[src/rtl/sync_fifo_th.sv]
// ---------------------------------------------------------------------------
// sync_fifo_th
//   Single-clock FIFO with runtime-programmable almost-empty / almost-full
//   watermarks, an occupancy count, a synchronous flush and overflow /
//   underflow error reporting. Any depth >= 2 is supported; the pointers wrap
//   explicitly at FIFO_DEPTH-1, so the depth does not have to be a power of two.
//
//   Optional feature macro: FIFO_STICKY_ERR_EN
//     defined   : ovf/udf are sticky, set the cycle after their event and held
//                 until clr or reset.
//     undefined : ovf/udf are one-cycle pulses, one cycle after each event.
//
// Handshake: a write is accepted when wr_en=1 and full=0; a read is accepted
//   when rd_en=1 and empty=0. Both decisions use the registered flags of the
//   current cycle. An accepted read returns rd_data with rd_vld=1 in the next
//   cycle. There is no fall-through from an empty FIFO.
//
// Ports:
//   clk        clock, rising edge
//   rst_n      synchronous active-low reset (overrides everything)
//   clr        synchronous flush
//   wr_en      write request            wr_data  write data
//   rd_en      read request             rd_data  registered read data
//   rd_vld     rd_data valid this cycle
//   full       cnt == FIFO_DEPTH        empty    cnt == 0
//   aempty_th  almost-empty threshold   aempty   cnt <= aempty_th
//   afull_th   almost-full threshold    afull    cnt >= afull_th
//   cnt        current occupancy
//   ovf        write attempted while full
//   udf        read attempted while empty
// ---------------------------------------------------------------------------
module sync_fifo_th #(
  parameter int FIFO_DEPTH = 16,
  parameter int DATA_WIDTH = 32,
  parameter int ADDR_WIDTH = $clog2(FIFO_DEPTH),
  parameter int CNT_WIDTH  = $clog2(FIFO_DEPTH + 1)
) (
  input  logic                  clk,
  input  logic                  rst_n,
  input  logic                  clr,
  input  logic                  wr_en,
  input  logic [DATA_WIDTH-1:0] wr_data,
  input  logic                  rd_en,
  output logic [DATA_WIDTH-1:0] rd_data,
  output logic                  rd_vld,
  output logic                  full,
  output logic                  empty,
  input  logic [CNT_WIDTH-1:0]  aempty_th,
  output logic                  aempty,
  input  logic [CNT_WIDTH-1:0]  afull_th,
  output logic                  afull,
  output logic [CNT_WIDTH-1:0]  cnt,
  output logic                  ovf,
  output logic                  udf
);

  localparam logic [ADDR_WIDTH-1:0] LAST_PTR  = ADDR_WIDTH'(FIFO_DEPTH - 1);
  localparam logic [CNT_WIDTH-1:0]  DEPTH_CNT = CNT_WIDTH'(FIFO_DEPTH);

  logic [DATA_WIDTH-1:0] mem_q [FIFO_DEPTH];

  logic [ADDR_WIDTH-1:0] wr_ptr_q, wr_ptr_d;
  logic [ADDR_WIDTH-1:0] rd_ptr_q, rd_ptr_d;
  logic [CNT_WIDTH-1:0]  cnt_q, cnt_d;
  logic                  full_q, full_d;
  logic                  empty_q, empty_d;
  logic                  aempty_q, aempty_d;
  logic                  afull_q, afull_d;
  logic                  rd_vld_q, rd_vld_d;
  logic [DATA_WIDTH-1:0] rd_data_q, rd_data_d;
  logic                  ovf_q, ovf_d;
  logic                  udf_q, udf_d;

  logic wr_acc, rd_acc, mem_we;
  logic ovf_evt, udf_evt;

  always_comb begin
    wr_acc  = wr_en & ~full_q;
    rd_acc  = rd_en & ~empty_q;
    ovf_evt = wr_en & full_q & ~clr;
    udf_evt = rd_en & empty_q & ~clr;
    mem_we  = wr_acc & ~clr;

    wr_ptr_d  = wr_ptr_q;
    rd_ptr_d  = rd_ptr_q;
    cnt_d     = cnt_q;
    full_d    = full_q;
    empty_d   = empty_q;
    aempty_d  = aempty_q;
    afull_d   = afull_q;
    rd_vld_d  = 1'b0;
    rd_data_d = rd_data_q;
    ovf_d     = ovf_q;
    udf_d     = udf_q;

    if (clr) begin
      // Flush: flags return to their reset values regardless of thresholds;
      // rd_data keeps its last value.
      wr_ptr_d = '0;
      rd_ptr_d = '0;
      cnt_d    = '0;
      full_d   = 1'b0;
      empty_d  = 1'b1;
      aempty_d = 1'b1;
      afull_d  = 1'b0;
      ovf_d    = 1'b0;
      udf_d    = 1'b0;
    end else begin
      if (wr_acc) begin
        wr_ptr_d = (wr_ptr_q == LAST_PTR) ? '0 : wr_ptr_q + ADDR_WIDTH'(1);
      end
      if (rd_acc) begin
        rd_ptr_d  = (rd_ptr_q == LAST_PTR) ? '0 : rd_ptr_q + ADDR_WIDTH'(1);
        rd_vld_d  = 1'b1;
        rd_data_d = mem_q[rd_ptr_q];
      end
      case ({wr_acc, rd_acc})
        2'b10:   cnt_d = cnt_q + CNT_WIDTH'(1);
        2'b01:   cnt_d = cnt_q - CNT_WIDTH'(1);
        default: cnt_d = cnt_q;
      endcase
      // Flags are derived from the next count so they always match cnt.
      full_d   = (cnt_d == DEPTH_CNT);
      empty_d  = (cnt_d == '0);
      aempty_d = (cnt_d <= aempty_th);
      afull_d  = (cnt_d >= afull_th);
`ifdef FIFO_STICKY_ERR_EN
      ovf_d = ovf_q | ovf_evt;
      udf_d = udf_q | udf_evt;
`else
      ovf_d = ovf_evt;
      udf_d = udf_evt;
`endif
    end
  end

  always_ff @(posedge clk) begin
    if (!rst_n) begin
      wr_ptr_q  <= '0;
      rd_ptr_q  <= '0;
      cnt_q     <= '0;
      full_q    <= 1'b0;
      empty_q   <= 1'b1;
      aempty_q  <= 1'b1;
      afull_q   <= 1'b0;
      rd_vld_q  <= 1'b0;
      rd_data_q <= '0;
      ovf_q     <= 1'b0;
      udf_q     <= 1'b0;
    end else begin
      wr_ptr_q  <= wr_ptr_d;
      rd_ptr_q  <= rd_ptr_d;
      cnt_q     <= cnt_d;
      full_q    <= full_d;
      empty_q   <= empty_d;
      aempty_q  <= aempty_d;
      afull_q   <= afull_d;
      rd_vld_q  <= rd_vld_d;
      rd_data_q <= rd_data_d;
      ovf_q     <= ovf_d;
      udf_q     <= udf_d;
    end
  end

  // Storage is not reset; only the pointers define what is valid.
  always_ff @(posedge clk) begin
    if (rst_n && mem_we) begin
      mem_q[wr_ptr_q] <= wr_data;
    end
  end

  assign rd_data = rd_data_q;
  assign rd_vld  = rd_vld_q;
  assign full    = full_q;
  assign empty   = empty_q;
  assign aempty  = aempty_q;
  assign afull   = afull_q;
  assign cnt     = cnt_q;
  assign ovf     = ovf_q;
  assign udf     = udf_q;

endmodule

[config.mk]
export PLATFORM = ihp-sg13g2
export DESIGN_NAME = sync_fifo_th
export DESIGN_NICKNAME = d
export VERILOG_FILES = /design/src/rtl/sync_fifo_th.sv
export SDC_FILE = /design/constraint.sdc
export NUM_CORES = 1
export LEC_CHECK = 0
export BUFFER_PORTS_ARGS = -buffer_cell sg13g2_buf_4
export CORE_AREA = 18 18 366 369
export DETAILED_ROUTE_END_ITERATION = 8
export DIE_AREA = 0 0 384 387
export PLACE_DENSITY_LB_ADDON = 0.08
export SYNTH_ARGS = -nofsm -noshare
export SYNTH_HDL_FRONTEND = slang
export SYNTH_SLANG_ARGS = --single-unit
export TNS_END_PERCENT = 50
[constraint.sdc]
create_clock -name clk -period 1.85 [get_ports clk]
set_input_delay 0.37 -clock clk [delete_from_list [all_inputs] [get_ports clk]]
set_output_delay 0.37 -clock clk [all_outputs]
set_load 0.05 [all_outputs]
==> out/metrics.yaml, run 1 <==
status:
  status: "finished, violations left"
  violations: "fanout limit"
power:
  power_mw: 29.9
  switchingPower_mw: 4.53
  comb_power_share_pct: 4.2
  swShare_pct: 15.2
  powerDensity_nw_per_um2: 509
  power_frac_clock_pct: 38.3
  p_leak_nw: 4320
  p_int_mw: 25.3
  pwr-share-seq_pct: 57.5
  irDropWorstVdd_mv: 13.4
drt:
  top_layer: "Metal4"
  ant_nets: 0
  wl_per_cell_um: 36.3
  wl_um: 89600
  drtIter0Drc: 478
  via_per_inst: 5.91
  vias: 14600
  wl_metal2_um: 47700
  drc: 0
  dr_wl_metal3_um: 41500
  metal4WireLength_um: 419
  drt_first_pass_iters: 4
finish:
  fin_cells: 2470
  ff_latch_area_um2: 27600
  drive_gt1_share_pct: 13.5
  post-route-util_pct: 48.5
  multi_input_area_um2: 17800
  syn2layout_area_growth_pct: 22.1
  layout_common_cells: "dfrbpq_1, tiehi, mux2_1"
  antennaDiodeCount: 0
  final.fill_count: 6429
  finalNetCount: 2509
clock_tree:
  cts_setup_buffers: 0
  clk_pin_slew_ns: 0.03
  clk_latency_ns: 0.34
  cts_buffers: 88
  cts_root_buf: "buf_16"
  cts_tree: "done"
  postCtsHoldBufs: 0
  ctsLongestPathBuffers: 3
  clock_sinks: 564
  ctsResizeCount: 0
  htreeDepth: 4
timing:
  min_period_ns: 1.66
  worst_slew_pin_slew_ns: 0.357
  setup_tns_ns: 0
  fmax_ghz: 0.604
  drv_fanout: 1
  setup_viol: 0
  rsz0062_at_grt: "no"
  finalClockSkew_ns: 0.0136
  slew_headroom_pct: 85.8
  min_period_over_period_pct: 89.5
  finalMaxSlewViolations: 0
  fin_hold_ws_ns: 0.200
  final-hold-violation-count: 0
die:
  taps: 0
  io_pins: 91
  core_um2: 121000
  die-height_um: 387
  start_util_pct: 39.7
  fp-row-count: 92
  dieArea_um2: 149000
  die_w_um: 384
critical_path:
  end_kind: "flip-flop"
  startpoint_type: "flip-flop"
  arrival_ns: 1.87
  critPathKind: "flip-flop to flip-flop"
  path_max_fanout: 8
  required_ns: 2.06
hold_path:
  holdCritPathClass: "input port to flip-flop"
place:
  port_buffers: 90
  dp.cells: 2372
  place_congestion: 0.458
  dp_hpwl_um: 66100
yosys:
  ys_ff_latch: 564
  synth_flop_cell: "dfrbpq_1"
  yosys.area.top_type_share_pct: 57.5
  syn_area_um2: 48000
  synth.distinct_cells: 37
  yosys_warnings: 1
  synth_cells: 1664
  yosys-top-cells-area: "dfrbpq_1, mux2_1, mux4_1"
  synth.avg_cell_area_um2: 28.9
  seq_area_frac_synth_pct: 57.5
  post-synth-top-area-cell: "dfrbpq_1"
job:
  maxCapViolCount: 0
global_route:
  grt_pass1_vias: 16400
  grt-ovfl-total: 0
  grt_use_total_pct: 7.89
  grt_max_degree: 17
  grt_pass1_wl_um: 132000
  grt_antenna_before_repair: 0
-- routing by layer --
layer,up-vias,track usage (%)
Metal5,-,0
Metal4,0,0
Metal3,71,13.4
Metal2,6763,18.6
Metal1,7754,-
-- sequential cells by signal (all words and copies together) (netlist names), 4 cells and up --
signal    cells
mem_q       512
rd_data      32
cnt           5
rd_ptr_q      4
wr_ptr_q      4
-- worst max-delay path, stage by stage (launching register included) --
cell and delay (ns):
dfrbpq_1 0.21, nor2b_1 0.24, nand2_1 0.18, nor4_1 0.30
buf_4 0.24, buf_4 0.18, mux2_1 0.18
-- worst paths after layout --
check / start / to / slack (ns) / cells after the start
worst min-delay path: rd_en / udf / 0.20 / 2
worst min register to register: mem_q[6][17] / mem_q[6][17] / 0.31 / 1
worst max register to register: full / mem_q[13][13] / 0.19 / 6
worst max-delay path: full / mem_q[13][13] / 0.19 / 6
-- stage by stage --
step           area, um2  setup slack [ns]
5_1_grt            58700            0.0362
6_report           58700             0.194
4_1_cts            58700             0.161
3_5_place_dp       54300           -0.0668
3_3_place_gp       54300           -0.0336
2_1_floorplan      52100             0.303
-- power groups by stage --
stage	Sequential [mW]	Clock (mW)	Combinational [mW]
floorplan	17.3	0	0.914
global placement	17.3	0	1.24
detailed placement	17.3	0	1.24
CTS	17.2	11.6	1.25
global route	17.2	12.0	1.37
finish	17.2	11.4	1.24
-- kinds of logic after synthesis --
logic type	Yosys count	synth area share, %
multiplexers	705	33.3
flip-flops	564	57.5
buffers and inverters	209	5.33
AND/OR/NAND/NOR	151	3.00
AO/OA/AOI/OAI	21	0.472
XOR/XNOR	13	0.393
other	1	0.0151
-- cell type report --
type / instances / area share (%)
inverters: 6 / 0.0557
clock inverters: 1 / 0.0186
flip-flops and latches: 564 / 47.1
multi-input cells: 890 / 30.4
clock buffers: 97 / 7.50
tie cells: 564 / 6.98
repair buffers: 348 / 7.96
-- cell usage after synthesis, types with 4 or more instances --
master	count
a21oi_1	8
a221oi_1	4
and2_1	48
and3_1	4
buf_1	100
buf_2	26
buf_4	30
buf_8	46
dfrbpq_1	564
inv_1	6
mux2_1	545
mux4_1	160
nand2_1	10
nand2b_1	5
nand3_1	7
nand3b_1	4
nand4_1	14
nor2_1	22
nor2b_1	11
nor3_1	8
o21ai_1	4
xnor2_1	7
xor2_1	6
(Power assumes the default switching activity.)
==> run 2, diff against run 1 <==
- CORE_AREA: 18 18 366 369 -> 18 18 302 447
- DIE_AREA: 0 0 384 387 -> 0 0 320 465
- GPL_TIMING_DRIVEN: not set -> 0
==> out/metrics.yaml, run 2 (synthesis results as in run 1) <==
place:
  place_congestion: 0.460
  port_buffers: 55
  place_area_um2: 53800
  dp_slack_ns: -0.517
  dp_hpwl_um: 80400
  dp.cells: 2409
critical_path:
  critPathKind: "input port to flip-flop"
  end_kind: "flip-flop"
  r2r_start: "rd_ptr_q[3]"
  arrival_ns: 2.02
  crit_path_start: "rst_n"
  r2r_cells: 6
  cp_top_family: "buffers and inverters"
  cpMostUsedCell: "buf_4"
  required_ns: 2.06
  path_max_fanout: 8
  reg2reg_slack_ns: 0.09
  worst-path-buf-inv: 7
  startpoint_type: "input port"
  cp.depth: 12
  crit_slowest_cell: "buf_2"
  worstPathCellList: "buf_4, nand2b_1, buf_4, buf_1, nor3_1, and2_1, buf_2, and2_1, buf_4, buf_8, buf_2, mux2_1"
  critPathMaxStageDelay_ns: 0.21
status:
  violations: "fanout limit"
  status: "finished, violations left"
global_route:
  grt_pass1_wl_um: 151000
  grt_use_total_pct: 9.38
  grt_pass1_vias: 16700
  grt_max_degree: 17
  grt_antenna_before_repair: 0
  grt-ovfl-total: 0
die:
  start_util_pct: 39.6
  core_um2: 121000
  io_pins: 91
  die-height_um: 465
  die_w_um: 320
  fp-row-count: 113
  dieArea_um2: 149000
  taps: 0
timing:
  setup_ws_ns: 0.0402
  finalClockSkew_ns: 0.00589
  rsz0062_at_grt: "no"
  min_period_ns: 1.81
  drv_fanout: 1
  setup_tns_ns: 0
  fmax_ghz: 0.553
  min_period_over_period_pct: 97.8
  setup_viol: 0
  final-hold-violation-count: 0
  fin_hold_ws_ns: 0.197
  worst_slew_pin_slew_ns: 0.446
  finalMaxSlewViolations: 0
  slew_headroom_pct: 82.2
drt:
  drt_first_pass_iters: 5
  wl_um: 106000
  via_per_inst: 6.10
  wl_per_cell_um: 42.4
  vias: 15300
  drc: 0
  ant_nets: 0
  drtIter0Drc: 723
clock_tree:
  clk_latency_ns: 0.34
  clock_sinks: 564
  cts_tree: "done"
  postCtsHoldBufs: 0
  cts_buffers: 88
  cts_root_buf: "buf_16"
  htreeDepth: 4
  clk_pin_slew_ns: 0.02
  ctsLongestPathBuffers: 3
power:
  p_leak_nw: 4340
  power_mw: 29.9
  powerDensity_nw_per_um2: 511
  irDropWorstVdd_mv: 9.85
finish:
  post-route-util_pct: 48.3
  largest_reg_flops: 512
  stdcell_area_um2: 58500
  fin_cells: 2507
  max_flop_register: "mem_q"
  layout_common_cells: "dfrbpq_1, tiehi, mux2_1"
  drive_gt1_share_pct: 13.4
  antennaDiodeCount: 0
  finalNetCount: 2546
  syn2layout_area_growth_pct: 21.7
job:
  maxCapViolCount: 0
hold_path:
  holdCritPathClass: "input port to flip-flop"
  whs_path_depth: 2
  hold_path.startpoint: "rd_en"
==> run 2: cell count changes in the layout (fill, tap and decap cells not counted), sizes merged <==
cell  previous run  this run
buf            445       482
==> run 2: routing by layer <==
metal	track usage [%]	routed length, um
Metal5	0	2
Metal4	0.376	1840
Metal3	13.5	42400
Metal2	24.9	62100
==> run 2: worst reg2reg max path, stage delays in order, from the launching register on <==
cell and delay, ns:
dfrbpq_1 0.17, buf_1 0.30, buf_1 0.29, buf_2 0.33, mux4_1 0.33, mux2_1 0.13
and2_1 0.08
==> run 2: worst paths after layout <==
kind | endpoint
setup / recovery | mem_q[2][15]
hold reg to reg | mem_q[0][13]
setup reg to reg | rd_data[28]
hold / removal | udf
==> run 2: report_power, final <==
group          internal (mW)  switching, mW
clock network           7.61           3.83
logic                  0.664          0.589
registers               17.0          0.130
==> run 2: final cells by class <==
cell class	instances	area (um2)
Clock inverter	1	10.9
Inverter	6	32.7
Buffer	203	2530
Multi-Input combinational cell	890	17800
Timing Repair Buffer	182	1940
Clock buffer	97	4400
Sequential cell	564	27600
Tie cell	564	4090
Fill cell	6522	62700
==> run 2: what timing repair did <==
| action | 4_1_cts | 5_1_grt |
|---|---|---|
| gates cloned | 0 | 0 |
| setup buffers | 0 | 0 |
| resized for setup | 50 | 39 |
| setup endpoints to repair | 199 | 238 |
==> run 3, diff against run 2 <==
- SETUP_SLACK_MARGIN: not set -> 0.1
==> out/metrics.yaml, run 3 (synthesis results as in run 1) <==
finish:
  final.fill_count: 6515
  syn2layout_area_growth_pct: 22.0
  largest_reg_flops: 512
  finalNetCount: 2547
  antennaDiodeCount: 0
  post-route-util_pct: 48.4
  fin_cells: 2508
  drive_gt1_share_pct: 13.7
  ff_latch_area_um2: 27600
  multi_input_area_um2: 17900
  layout_common_cells: "dfrbpq_1, tiehi, mux2_1"
  max_flop_register: "mem_q"
place:
  dp.cells: 2409
  port_buffers: 55
  dp_hpwl_um: 80400
  place_congestion: 0.460
  dp_slack_ns: -0.517
hold_path:
  holdCritPathClass: "input port to flip-flop"
  hold_path_end: "udf"
  whs_path_depth: 2
  hold_path.startpoint: "rd_en"
status:
  status: "finished, violations left"
  violations: "fanout limit"
global_route:
  grt_pass1_wl_um: 151000
  grt-ovfl-total: 0
  grt_pass1_vias: 16700
  grt_max_degree: 17
  grt_use_total_pct: 9.38
  grt_antenna_before_repair: 0
  grtUsagemetal3_pct: 13.5
  metal4_usage_pct: 0.379
  busiest_layer: "Metal2"
  use_metal2_pct: 24.9
die:
  fp-row-count: 113
  dieArea_um2: 149000
  core_um2: 121000
  die_w_um: 320
  taps: 0
  start_util_pct: 39.6
  io_pins: 91
  die-height_um: 465
critical_path:
  cp_top_family: "buffers and inverters"
  reg2reg_slack_ns: 0.12
  startpoint_type: "input port"
  end_kind: "flip-flop"
  regToRegEndpoint: "rd_data[23]"
  critPathMaxStageDelay_ns: 0.29
  cpMostUsedCell: "buf_4"
  r2r_cells: 8
  worstPathCellList: "buf_4, nand2b_1, buf_4, buf_1, nor3_2, and2_1, buf_2, nand2_1, buf_4, buf_4, buf_1, mux2_1"
  crit_slowest_cell: "buf_1"
  worst-path-buf-inv: 7
  arrival_ns: 1.97
  critPathKind: "input port to flip-flop"
  required_ns: 2.06
  path_max_fanout: 8
  r2r_start: "rd_ptr_q[0]"
drt:
  dr_wl_metal3_um: 42400
  via_per_inst: 6.11
  wl_metal2_um: 61900
  wl_um: 106000
  wl_per_cell_um: 42.4
  drc: 0
  drtIter0Drc: 736
  metal4WireLength_um: 2110
  vias: 15300
  drt_first_pass_iters: 6
  ant_nets: 0
clock_tree:
  ctsLongestPathBuffers: 3
  cts_root_buf: "buf_16"
  postCtsHoldBufs: 0
  cts_buffers: 88
  clock_sinks: 564
  clk_latency_ns: 0.34
  cts_tree: "done"
  clk_pin_slew_ns: 0.02
  htreeDepth: 4
timing:
  finalMaxSlewViolations: 0
  finalClockSkew_ns: 0.00659
  drv_fanout: 1
  final-hold-violation-count: 0
  fmax_ghz: 0.570
  slew_headroom_pct: 82.2
  worst_slew_pin_slew_ns: 0.447
  setup_ws_ns: 0.0961
  rsz0062_at_grt: "yes"
  setup_viol: 0
  min_period_over_period_pct: 94.8
  min_period_ns: 1.75
power:
  irDropWorstVdd_mv: 9.88
  powerDensity_nw_per_um2: 510
  power_mw: 29.9
  p_leak_nw: 4330
job:
  maxCapViolCount: 0
==> run 3: cell types whose count changed in the layout (fill, tap and decap cells not counted) <==
| cell | delta |
|---|---|
| nor4_2 | +1 |
| nor4_1 | -1 |
| buf_8 | +2 |
| nor3_2 | +2 |
| buf_1 | -4 |
| nor3_1 | -2 |
| buf_4 | +12 |
| buf_2 | -9 |
==> run 3: report_power, final <==
group	internal (mW)	total (mW)	switching (mW)
clock	7.61	11.4	3.83
combinational	0.665	1.26	0.592
sequential	17.0	17.2	0.130
==> run 3: repair_timing <==
| action | CTS | global route |
|---|---|---|
| setup buffers | 0 | 1 |
| setup endpoints to repair | 372 | 409 |
| pin swaps | 0 | 1 |
| resized for setup | 68 | 45 |
==> run 3: how the worst max path moves through the flow <==
stage | start | end | slack [ns] | depth (start not counted)
2_1_floorplan | cnt[0] | afull | 0.30 | 11
3_3_place_gp | rd_en | rd_data[27] | -0.05 | 9
3_5_place_dp | rst_n | mem_q[14][28] | -0.52 | 12
4_1_cts | full | mem_q[1][13] | 0.003 | 9
5_1_grt | full | mem_q[13][29] | 0.01 | 8
6_report | rst_n | mem_q[4][20] | 0.1 | 12
==> run 3: cell type report <==
cell class	instances	share of cell area [%]
sequential	564	47.1
multi-input combinational	890	30.5
clock buffer	97	7.51
tie	564	6.98
buffer	203	4.32
timing repair buffer	183	3.50
inverter	6	0.0557
clock inverter	1	0.0186
==> run 3: stage by stage <==
stage	area [um2]	hold WS, ns	TNS [ns]
finish	58600	0.197	0
global route	58600	0.119	0
CTS	58400	0.116	0
detailed placement	53800	0.310	-133.93
global placement	52900	0.308	-0.547
floorplan	52100	0.298	0
==> run 3: per-layer routing <==
layer	part of all wire, %	vias to the layer above
Metal1	-	7845
Metal4	2.0	0
Metal5	0	-
Metal3	40	203
Metal2	58	7278
